### src/rtl/pipe_regs_pkg.sv
// Shared defaults and helpers for the elastic pipeline register chain.
package pipe_regs_pkg;

  localparam int unsigned DW_DEFAULT    = 32;
  localparam int unsigned DEPTH_DEFAULT = 2;

  // Bits needed to hold an occupancy value in 0..depth.
  function automatic int unsigned cnt_width(input int unsigned depth);
    return $clog2(depth + 1);
  endfunction

endpackage

### src/rtl/pipe_stage.sv
// One elastic stage: valid bit, gated payload register and readiness term.
module pipe_stage
  import pipe_regs_pkg::*;
#(
  parameter int unsigned DW = DW_DEFAULT
) (
  input  logic          clk,
  input  logic          rstn,
  input  logic          flush,
  input  logic          src_valid,
  input  logic [DW-1:0] src_data,
  input  logic          next_ready,
  output logic          valid,
  output logic [DW-1:0] data,
  output logic          ready_c
);

  // An empty stage always accepts; a full one accepts only if its item moves on.
  assign ready_c = !valid | next_ready;

  // Valid bit: cleared by flush, otherwise follows the upstream source when ready.
  always_ff @(posedge clk or negedge rstn) begin
    if (!rstn) begin
      valid <= 1'b0;
    end else if (flush) begin
      valid <= 1'b0;
    end else if (ready_c) begin
      valid <= src_valid;
    end
  end

  // Payload: only written by a real item, so bubbles leave the register quiet.
  always_ff @(posedge clk or negedge rstn) begin
    if (!rstn) begin
      data <= '0;
    end else if (!flush && ready_c && src_valid) begin
      data <= src_data;
    end
  end

endmodule

### src/rtl/pipe_regs.sv
// DEPTH-stage elastic register chain with bubble collapsing, flush and occupancy count.
module pipe_regs
  import pipe_regs_pkg::*;
#(
  parameter  int unsigned DW    = DW_DEFAULT,
  parameter  int unsigned DEPTH = DEPTH_DEFAULT,
  localparam int unsigned CNT_W = cnt_width(DEPTH)
) (
  input  logic             clk,
  input  logic             rstn,
  input  logic             flush,
  input  logic             in_valid,
  output logic             in_ready,
  input  logic [DW-1:0]    in_data,
  output logic             out_valid,
  input  logic             out_ready,
  output logic [DW-1:0]    out_data,
  output logic [CNT_W-1:0] count
);

  logic          stage_valid [DEPTH];
  logic [DW-1:0] stage_data  [DEPTH];
  logic          stage_ready [DEPTH+1];
  logic          in_xfer;
  logic          out_xfer;

  assign stage_ready[DEPTH] = out_ready;

  // Stage chain; stage 0 is fed from the input port, each later stage from its predecessor.
  for (genvar k = 0; k < int'(DEPTH); k++) begin : g_stage
    logic          src_valid;
    logic [DW-1:0] src_data;

    if (k == 0) begin : g_head
      assign src_valid = in_valid;
      assign src_data  = in_data;
    end else begin : g_body
      assign src_valid = stage_valid[k-1];
      assign src_data  = stage_data[k-1];
    end

    pipe_stage #(
      .DW(DW)
    ) u_stage (
      .clk       (clk),
      .rstn      (rstn),
      .flush     (flush),
      .src_valid (src_valid),
      .src_data  (src_data),
      .next_ready(stage_ready[k+1]),
      .valid     (stage_valid[k]),
      .data      (stage_data[k]),
      .ready_c   (stage_ready[k])
    );
  end

  // Handshake terms; flush blocks both ends in the cycle it is asserted.
  assign in_ready  = stage_ready[0] & !flush;
  assign out_valid = stage_valid[DEPTH-1] & !flush;
  assign out_data  = stage_data[DEPTH-1];
  assign in_xfer   = in_valid & in_ready;
  assign out_xfer  = out_valid & out_ready;

  // Occupancy tracks accepted minus delivered items; flush empties the chain.
  always_ff @(posedge clk or negedge rstn) begin
    if (!rstn) begin
      count <= '0;
    end else if (flush) begin
      count <= '0;
    end else if (in_xfer && !out_xfer) begin
      count <= count + CNT_W'(1);
    end else if (out_xfer && !in_xfer) begin
      count <= count - CNT_W'(1);
    end
  end

endmodule

### config.mk
export PLATFORM = asap7
export DESIGN_NAME = pipe_regs
export DESIGN_NICKNAME = d
export VERILOG_FILES = /design/src/rtl/pipe_regs_pkg.sv /design/src/rtl/pipe_stage.sv /design/src/rtl/pipe_regs.sv
export SDC_FILE = /design/constraint.sdc
export NUM_CORES = 1
export LEC_CHECK = 0
export BUFFER_PORTS_ARGS = -buffer_cell BUFx2_ASAP7_75t_R
export CORE_MARGIN = 1
export CORE_UTILIZATION = 44
export CORNER = BC
export CTS_CLUSTER_DIAMETER = 40
export DETAILED_ROUTE_END_ITERATION = 7
export GPL_TIMING_DRIVEN = 1
export MAX_ROUTING_LAYER = M5
export PLACE_DENSITY = 0.66
export SYNTH_ARGS = -nofsm -noshare
export SYNTH_HDL_FRONTEND = slang
export SYNTH_HIERARCHICAL = 1
export SYNTH_MINIMUM_KEEP_SIZE = 0
export SYNTH_SLANG_ARGS = --single-unit
### constraint.sdc
# times in ps, capacitances in fF
create_clock -name clk -period 368 [get_ports clk]
set_input_delay 36.8 -clock clk [delete_from_list [all_inputs] [get_ports clk]]
set_output_delay 36.8 -clock clk [all_outputs]
set_load 3 [all_outputs]
[Word level (Yosys, flattened, before mapping)]
Cells that the tools add are included.
Storage, ports and cells
  register bits after elaboration: 68
  input bits: 37
  output and inout port bits: 36
  logic and storage cells: 34
Cells by class
  $add $sub $neg: 2
  muxes and demuxes: 7
  bitwise gates (word level): 6
  reductions and logical operators: 14
Operators with widths (count)
  $logic_and A1 B1 Y1: 6
  $mux W2: 3
  $logic_not A1 Y1: 5
  $and A1 B1 Y1: 4
  $mux W1: 4
  $reduce_bool A2 Y1: 2
  $reduce_bool A3 Y1: 1
  $add A2 B1 Y2 const B: 1
  $or A1 B1 Y1: 2
  $sub A2 B1 Y2 const B: 1

[Longest topological paths before layout]
Gate-level depths: netlist (run 1).
  depth in word-level cells: 10
  gate-level depth with buffers: 10
  gate-level depth less buffers: 6

[Hierarchy]
The synthesis (run 1) kept the hierarchy.
Modules (own cells, without submodules)
  pipe_stage: times used 2, cells each 150, area each 22.512 µm², seq. area each 12.510 µm²
  pipe_regs: times used 1, cells each 18, area each 2.406 µm², seq. area each 0.758 µm²

[Worst setup path after synthesis (run 1)]
Ideal clock, no wire load.
  path type: register to register
  start: reg g_stage[1].u_stage.valid
  end: reg count[0]
  setup time: 14.5 ps
  arrival: 199.7 ps
  data required time: 353.5 ps
  setup slack: 153.8 ps
  stages on the path, launching flop included: 11
  buffers on the path: 4
  period minus slack after synthesis: 214.2 ps
  path through: DFFASRHQNx1 OR2x2 BUFx6f BUFx6f OR2x2 BUFx6f BUFx6f NAND2x1 XNOR2x1 XNOR2x1 AND2x4
RTL lines
  from (decl): RTL line pipe_stage.sv:13  | output logic valid,
  from (signal assigned): RTL line pipe_stage.sv:28  | valid <= src_valid;
  to (signal assigned): RTL line pipe_regs.sv:71  | count <= count + CNT_W'(1);
  to (signal assigned): RTL line pipe_regs.sv:73  | count <= count - CNT_W'(1);
  to (decl): RTL line pipe_regs.sv:18  | output logic [CNT_W-1:0] count

==> impl_results.md, run 1 <==
* Post-CTS Resized at 0
* Rel. slew slack at 25.9%
* FF-to-FF End: g_stage[0].u_stage/data[10]
* Top-count cell post-synth: INVx1
* Grt total ovfl at 0
* Vias at 3,262
* Die height at 12.4 um
* CTS buffer count at 9
* Pin count of the biggest net entering global routing at 69
* Drt first-iter violations at 72
* Area growth syn-to-layout at 19.5%
* DR pass1 iterations at 3
* Sink Count at 68
* TritonCTS clock tree: done
* Post-Syn Instances at 318
* Max Fclk at 4040 MHz
* Setup Fix Bufs, Post-CTS at 0
* Data required, critical path at 331 ps
* Worst Path Max Fanout at 37
* Synth Register Bits at 68
* Fin nets at 478
* Synth cell types at 21
* Post-Syn Area at 47.4 um^2
* R2R Path Start: g_stage[1].u_stage/valid
* CP delay by family, top: simple AND/OR/NAND/NOR gates
* Antenna Nets Post-Route at 0
* Final core utilization at 53.6%
* Hold-fix buffers, CTS at 1
* First-pass GRT wire length at 1500 um
* Worst EP arrival at 211 ps
* Cell mode on critical path: OR2x2
* Final cell count without fillers at 522
* Min Tclk post-route at 248 ps
* Max clock buf depth at 2
* Slew @ Worst Pin at 237 ps
* Worst Hold End: g_stage[0].u_stage/data[23]
* Final instance area at 56.7 um^2
* DP Area at 55.1 um^2
* Vias per cell at 6.25
* Reg clk slew, reported paths at 26 ps
* Worst reg2reg setup slack at 130 ps
* Static Leak at 24.0 nW
* Worst skew pair latency at 46 ps
* Syn Area/Cell at 0.149 um^2
* Slew Limit Fails at 0
* Hold path cells at 3
* CP peak stage delay at 52 ps
* R2R depth at 4
* CTS root buf: BUFx2
* Routability Congestion at 0.559
* Vias in the first global route at 3,099
* Main synth FF type: DFFASRHQNx1
* Post-DP HPWL at 598 um
* Power Total at 680 uW
* Site Rows at 38
* Crit path cell chain: OR2x2 -> OR2x2 -> AND2x2 -> BUFx2
* # diodes at 0
* Slowest CP cell: OR2x2
* Worst Hold Class: in -> reg
* Sum Neg Setup Slack at 0 ps
* Chip width at 12.4 um
* Register area share after synthesis at 54.3%
* Post-synth ARST share at 100%
* Commonest cells in the netlist: 70 x INVx1, 68 x DFFASRHQNx1, 64 x AND4x1, 60 x AO21x2, 14 x BUFx2
* Synth area leaders: DFFASRHQNx1 54%, AND4x1 14%, AO21x2 13%
* CP Buf/Inv Count at 1
* Status: completed
* Io pins at 73
* Final hold violation count at 0
* RSZ-0062 raised after global routing: false
* Cell Pwr Density at 12,000 nW/um^2
* Residual DRC count at 0
* H-Tree Depth at 3
* Peak supply drop at 4.09 mV
* Fillers at 615
* Yosys top cell area share at 54.3%
* Hold path startpoint: in_data[23]
* Synth area leader: DFFASRHQNx1
* Total track usage at 10.0%
* Share of cells above drive strength 1 at 36.8%
* Crit share post-route at 67.3%
* Final WL at 927 um
* Starting Density at 44.8%
* Crit path depth at 4
* Max-cap violations at 0
* Placed instance count at 505
* CP Class: reg -> out
* CP Launch Type: flop
* Die area at 153 um^2
* CP endpoint kind: output pin
* Setup Skew at 3.72 ps
* Final setup viols at 0
* Yosys warnings at 34
* I/O Buffers at 72
* WL per Instance at 1.78 um
* Core area at 106 um^2
-- sequential cells by signal (all words and copies together), names as in the netlist --
name                   flops
g_stage.u_stage/valid      2
count                      2
g_stage.u_stage/data      64
-- placed cells by master (no fill, tap or decap), types with 3 or more instances in the layout --
| master | Yosys | routed |
|---|---|---|
| BUFx2 | 14 | 83 |
| INVx1 | 70 | 70 |
| DFFASRHQNx1 | 68 | 68 |
| TIEHIx1 | 3 | 68 |
| AND4x1 | 64 | 64 |
| AO21x2 | 60 | 60 |
| AO21x1 | 4 | 4 |
| INVx2 | 3 | 3 |
| AOI21x1 | 3 | 3 |
| INVx3 | 0 | 3 |
-- tightest hold or removal path, cell delays in order --
cell    delay [ps]
BUFx2           10
AND4x1          11
AO21x2          14
-- layout make-up --
type | instances | area, um^2 | share of cell area [%]
Timing Repair Buffer | 75 | 5.50 | 9.70
Tap cell | 76 | 2.22 | 3.91
Inverter | 73 | 3.24 | 5.71
Clock inverter | 3 | 0.219 | 0.386
Sequential cell | 68 | 25.8 | 45.5
Tie cell | 68 | 2.97 | 5.25
Multi-Input combinational cell | 146 | 15.5 | 27.3
Clock buffer | 13 | 1.31 | 2.31
-- per-layer routing --
layer / up-vias / track usage, % / share of wire [%] / wire length, um
M7: - / - / 0 / 0
M6: 0 / - / 0 / 0
M5: 0 / 3.05 / 5.1 / 47
M4: 51 / 2.29 / 9.7 / 90
M3: 222 / 14.6 / 47 / 433
M2: 1760 / 18.0 / 38 / 356
M1: 1229 / - / - / -
-- per-stage QoR --
step | hold WS, ps | setup WS [ps]
final | 11.2 | 120
after global routing | 7.55 | 113
after CTS | 9.81 | 119
after detailed placement | 48.2 | 124
after global placement | 47.6 | 127
after floorplan | 19.9 | 154
-- where the power goes --
part           internal, mW  leakage, nW  total, mW  switching [mW]
Clock                0.0828         1.11      0.182          0.0996
Combinational        0.0924         15.3      0.204           0.111
Sequential            0.280         7.63      0.294          0.0145
-- kinds of logic after synthesis --
group,count (synthesis),share of synthesized area (%)
and+or+nand+nor,76,17.2
AOI/OAI and AO/OA,68,14.6
xor gates and xnor gates,2,0.738
other,3,0.277
DFF,68,54.3
buffers and inverters,101,12.8
-- how the worst max path moves through the flow --
stage / end / slack [ps] / start
2_1_floorplan: count[0] / 154 / g_stage[1].u_stage/valid
3_5_place_dp: g_stage[0].u_stage/data[13] / 124 / out_ready
6_report: in_ready / 120 / g_stage[1].u_stage/valid
3_3_place_gp: g_stage[0].u_stage/data[6] / 127 / out_ready
5_1_grt: in_ready / 113 / g_stage[1].u_stage/valid
4_1_cts: in_ready / 119 / g_stage[1].u_stage/valid
No activity file was read; power rests on OpenSTA's default activity.
==> run 2: changes to the inputs <==
==> constraint.sdc (replaced) <==
# times in ps, capacitances in fF
create_clock -name clk -period 230 [get_ports clk]
set_input_delay 23 -clock clk [delete_from_list [all_inputs] [get_ports clk]]
set_output_delay 23 -clock clk [all_outputs]
set_load 3 [all_outputs]
==> run 2 against run 1 <==
  * Clock power up 66%
  * Via count is 3.3% higher
  * Combinational power rose by 69%
  * Sequential cell count unchanged
  * Clock skew decreased by 0.78 ps
  * Total power rose by 64%
  * Sequential power increased by 60%
  * Wire length up 0.97%
  * Final area up 6.3%
  * Cell count increased by 8.6%
  * Critical endpoint unchanged
  * Critical path depth is 1 higher
  * Count of clock-buffer cells in the layout grew 3
==> impl_results.md, run 2 (same netlist as run 1, synthesis figures left out) <==
* Sink Count at 68
* DP Area at 55.8 um^2
* Starting Density at 44.8%
* Setup Fix Bufs, Post-CTS at 0
* Commonest non-fill, non-tap cell in the layout: BUFx2
* Area growth syn-to-layout at 27.1%
* WL per Instance at 1.65 um
* Largest regs: g_stage.u_stage/data x64, count x2, g_stage.u_stage/valid x2
* Worst Hold Class: in -> reg
* Peak supply drop at 6.17 mV
* Io pins at 73
* M4 WL at 81 um
* DR pass1 iterations at 3
* First-pass GRT wire length at 1540 um
* Rel. slew slack at 69.0%
* Vias per cell at 5.94
* Vias in the first global route at 3,285
* Chip width at 12.4 um
* Cell mode on critical path: OR2x2
* Vias at 3,370
* Setup Skew at 2.94 ps
* Fin nets at 523
* Cell Pwr Density at 18,500 nW/um^2
* Slowest CP cell: DFFASRHQNx1
* Routability Congestion at 0.569
* Crit path cell chain: OR2x2 -> OR2x2 -> BUFx4f -> AND2x2 -> BUFx2
* CP Class: reg -> out
* Final hold violation count at 0
* Drt first-iter violations at 105
* Die area at 153 um^2
* Fillers at 610
* Crit path launch: g_stage[1].u_stage/valid
* Grt total ovfl at 0
* Worst Path Max Fanout at 17
* Max-cap violations at 0
* Sum Neg Setup Slack at 0 ps
* Pin count of the biggest net entering global routing at 35
* Site Rows at 38
* Min Tclk post-route at 217 ps
* R2R Path Start: g_stage[1].u_stage/valid
* Most flops, register: g_stage.u_stage/data
* Final instance area at 60.3 um^2
* Antenna Nets Post-Route at 0
* # diodes at 0
* Max clock buf depth at 2
* Share of cells above drive strength 1 at 42.6%
* Highest routed metal layer: M5
* Final WL at 936 um
* Worst skew pair latency at 44 ps
* CP Launch Type: flop
* Power Total at 1.12 mW
* CP peak stage delay at 45 ps
* RSZ-0062 raised after global routing: false
* Crit share post-route at 94.3%
* Slew @ Worst Pin at 99.3 ps
* Core area at 106 um^2
* Commonest non-fill, non-tap cells in the layout: 122 x BUFx2, 70 x INVx1, 68 x DFFASRHQNx1, 68 x TIEHIx1, 64 x AND4x1
* Worst EP arrival at 194 ps
* CTS buffer count at 9
* Final core utilization at 57.0%
* H-Tree Depth at 3
* Status: completed
* Final setup viols at 0
* Post-DP HPWL at 633 um
* Reg clk slew, reported paths at 23 ps
* Die height at 12.4 um
* M2 Wirelength at 350 um
* Hold path startpoint: out_ready
* Static Leak at 26.5 nW
* Data required, critical path at 207 ps
* Max reg flops at 64
* Max Fclk at 4610 MHz
* CTS root buf: BUFx2
* I/O Buffers at 72
* Slew Limit Fails at 0
* TritonCTS clock tree: done
* Wire length on M3 at 459 um
* CP endpoint kind: output pin
* Total track usage at 10.3%
* Residual DRC count at 0
-- run 2: worst paths after layout --
kind                                              end  cells after the start  slack, ps
max                                          in_ready                      5         13
min                                          count[1]                      4          7
max reg2reg                g_stage[1].u_stage/data[8]                      4         22
min reg2reg                                  count[1]                      2         49
max in group asynchronous  g_stage[0].u_stage/data[6]                      4        188
min in group asynchronous    g_stage[1].u_stage/valid                      4         11
-- run 2: worst max-delay path: cells and delay by family (launching register included) --
family	cells	cell delay, ps
buf+inv	2	40
flops	1	45
simple gates	3	61
-- run 2: final cells by class --
class,instances,area [um^2],share of cell area [%]
Tie cell,68,2.97,4.93
Sequential cell,68,25.8,42.8
Inverter,73,3.24,5.37
Timing Repair Buffer,120,8.98,14.9
Clock buffer,16,1.63,2.71
Multi-Input combinational cell,146,15.5,25.6
Tap cell,76,2.22,3.68
-- run 2: report_power, final --
| part | switching, mW | internal (mW) |
|---|---|---|
| clock network | 0.147 | 0.156 |
| registers | 0.0227 | 0.447 |
| logic | 0.183 | 0.161 |
-- run 2: metal layers --
| metal | vias to the layer above | track usage (%) |
|---|---|---|
| M7 | - | - |
| M6 | 0 | - |
| M5 | 0 | 2.99 |
| M4 | 47 | 2.58 |
| M3 | 210 | 15.9 |
| M2 | 1794 | 17.4 |
| M1 | 1319 | - |
-- run 2: through the flow --
step | setup slack (ps) | hold slack [ps] | instances
global placement | 29.7 | 26.8 | 513
floorplan | 15.8 | 6.10 | 383
finish | 13.2 | 7.43 | 567
detailed placement | 29.5 | 26.9 | 513
CTS | 9.09 | 1.54 | 566
global route | 2.87 | 4.14 | 567
-- run 2: what timing repair did --
action                                  CTS  global route
endpoints found under the hold margin    46             2
resized for setup                         0             1
endpoints found under the setup margin    0             1
hold buffers                             37             1
==> run 3: changes to the inputs <==
--- a/config.mk
+++ b/config.mk
@@ -7,13 +7,13 @@
 export LEC_CHECK = 0
 export BUFFER_PORTS_ARGS = -buffer_cell BUFx2_ASAP7_75t_R
 export CORE_MARGIN = 1
-export CORE_UTILIZATION = 44
+export CORE_UTILIZATION = 56
 export CORNER = BC
 export CTS_CLUSTER_DIAMETER = 40
 export DETAILED_ROUTE_END_ITERATION = 7
 export GPL_TIMING_DRIVEN = 1
 export MAX_ROUTING_LAYER = M5
-export PLACE_DENSITY = 0.66
+export PLACE_DENSITY = 0.81
 export SYNTH_ARGS = -nofsm -noshare
 export SYNTH_HDL_FRONTEND = slang
 export SYNTH_HIERARCHICAL = 1
==> run 3 against run 2 <==
  * Largest power group unchanged
  * Non-clock buffer count shrank 3
  * Total power grew 0.50%
  * Setup slack lost 2.0 ps
  * Clock skew grew 0.60 ps
  * Wire length shrank 2.7%
  * The flow now finishes with violations (hold timing)
  * Critical path depth shrank 1
  * Clock power grew 2%
==> impl_results.md, run 3 (same netlist as run 1, synthesis figures left out) <==
* Status: complete, but fails checks
* Violated checks: hold timing
* Worst EP arrival at 196 ps
* Static Leak at 26.2 nW
* CP Launch Type: flop
* Chip width at 11.2 um
* Worst Hold Class: in -> async
* Total track usage at 12.3%
* Post-DP HPWL at 608 um
* Setup Skew at 3.55 ps
* Pin count of the biggest net entering global routing at 47
* Most flops, register: g_stage.u_stage/data
* Max Fclk at 4570 MHz
* R2R depth at 4
* Worst Path Max Fanout at 37
* Io pins at 73
* Commonest non-fill, non-tap cell in the layout: BUFx2
* # diodes at 0
* Routability Congestion at 0.584
* Vias per cell at 6.34
* Slew Limit Fails at 0
* Crit share post-route at 95.2%
* Power Total at 1.12 mW
* Final core utilization at 73.4%
* FF/Latch Area at 25.8 um^2
* DR pass1 iterations at 4
* H-Tree Depth at 3
* Max clock buf depth at 2
* CTS root buf: BUFx2
* Wire length on M3 at 444 um
* M2 Wirelength at 310 um
* First-pass GRT wire length at 1510 um
* Final setup viols at 0
* Reg clk slew, reported paths at 24 ps
* Data required, critical path at 207 ps
* Peak supply drop at 5.27 mV
* Worst skew pair latency at 45 ps
* Fillers at 419
* Commonest non-fill, non-tap cells in the layout: 122 x BUFx2, 70 x INVx1, 68 x DFFASRHQNx1, 68 x TIEHIx1, 64 x AND4x1
* Area growth syn-to-layout at 25.9%
* Max-cap violations at 0
* Min Tclk post-route at 219 ps
* Core area at 81.3 um^2
* Drt first-iter violations at 53
* Sum Neg Setup Slack at 0 ps
* CP endpoint kind: output pin
* Fin nets at 520
* Final WL at 911 um
* Slew @ Worst Pin at 99.5 ps
* Multi-input logic area at 15.5 um^2
* Residual DRC count at 0
* Share of cells above drive strength 1 at 42.1%
* Vias in the first global route at 3,340
* CTS buffer count at 9
* Largest regs: g_stage.u_stage/data x64, count x2, g_stage.u_stage/valid x2
* Site Rows at 33
* M4 WL at 113 um
* Hold WS at -0.985 ps
* Vias at 3,504
* TritonCTS clock tree: done
* Sink Count at 68
* Grt total ovfl at 0
* WL per Instance at 1.65 um
* Final hold violation count at 2
* RSZ-0062 raised after global routing: false
* CP Class: reg -> out
* Cell Pwr Density at 18,800 nW/um^2
* Starting Density at 58.3%
* Max reg flops at 64
* Antenna Nets Post-Route at 0
* Die area at 125 um^2
* I/O Buffers at 72
* Die height at 11.2 um
* Rel. slew slack at 68.9%
[run 3: cell types whose count changed in the layout (fill, tap and decap cells not counted)]
cell | before | now
BUFx4f | 1 | 0
BUFx3 | 8 | 5
BUFx12 | 1 | 2
OR2x2 | 2 | 1
BUFx8 | 3 | 2
OR2x4 | 0 | 1
[run 3: area by class of cell]
class	instances	share of cell area, %
inverter	73	5.42
timing repair buffer	117	14.5
multi-input combinational	146	25.9
sequential	68	43.2
clock buffer	15	2.71
tie	68	4.98
tap	66	3.22
[run 3: worst paths after layout]
check                                       startpoint                     endpoint  slack (ps)
min in group clk                             out_ready                     count[1]           7
max                           g_stage[1].u_stage/valid                     in_ready          11
max reg2reg                   g_stage[1].u_stage/valid   g_stage[0].u_stage/data[4]          12
max in group asynchronous                         rstn  g_stage[1].u_stage/data[17]         199
min reg2reg                g_stage[0].u_stage/data[25]  g_stage[0].u_stage/data[25]          48
min                                               rstn  g_stage[1].u_stage/data[28]          -1
[run 3: what timing repair did]
| action | in CTS | in global routing |
|---|---|---|
| hold buffers | 36 | 3 |
| resized for setup | 1 | 0 |
| endpoints found under the hold margin | 55 | 3 |
| setup endpoints to repair | 1 | 0 |
| setup buffers | 0 | 0 |
[run 3: critical path: stages (launching register included)]
cell and delay (ps):
DFFASRHQNx1 46, OR2x2 20, OR2x4 43, AND2x2 24
BUFx2 16
[run 3: stage by stage]
stage	hold WS, ps	setup slack [ps]	std cells	cell area, um^2
floorplan	6.10	15.8	383	50.3
CTS	0.212	11.8	550	59.5
global route	0.298	4.98	553	59.7
finish	-0.985	11.1	553	59.7
detailed placement	35.5	29.4	500	55.3
global placement	35.2	32.5	500	55.3
[run 3: per-layer routing]
metal  global-route usage (%)  share of wire, %  vias up
M1                          -                 -     1312
M2                       20.6                34     1860
M3                       19.1                49      281
M4                       2.79                12       51
M5                       3.84               4.7        0
M6                          -                 0        0
M7                          -                 0        -
[run 3: power by group]
group	switching (mW)	leakage [nW]	internal [mW]	total, mW
logic	0.182	17.4	0.160	0.343
registers	0.0237	7.63	0.447	0.470
clock network	0.149	1.24	0.160	0.308
total	0.355	26.2	0.767	1.12
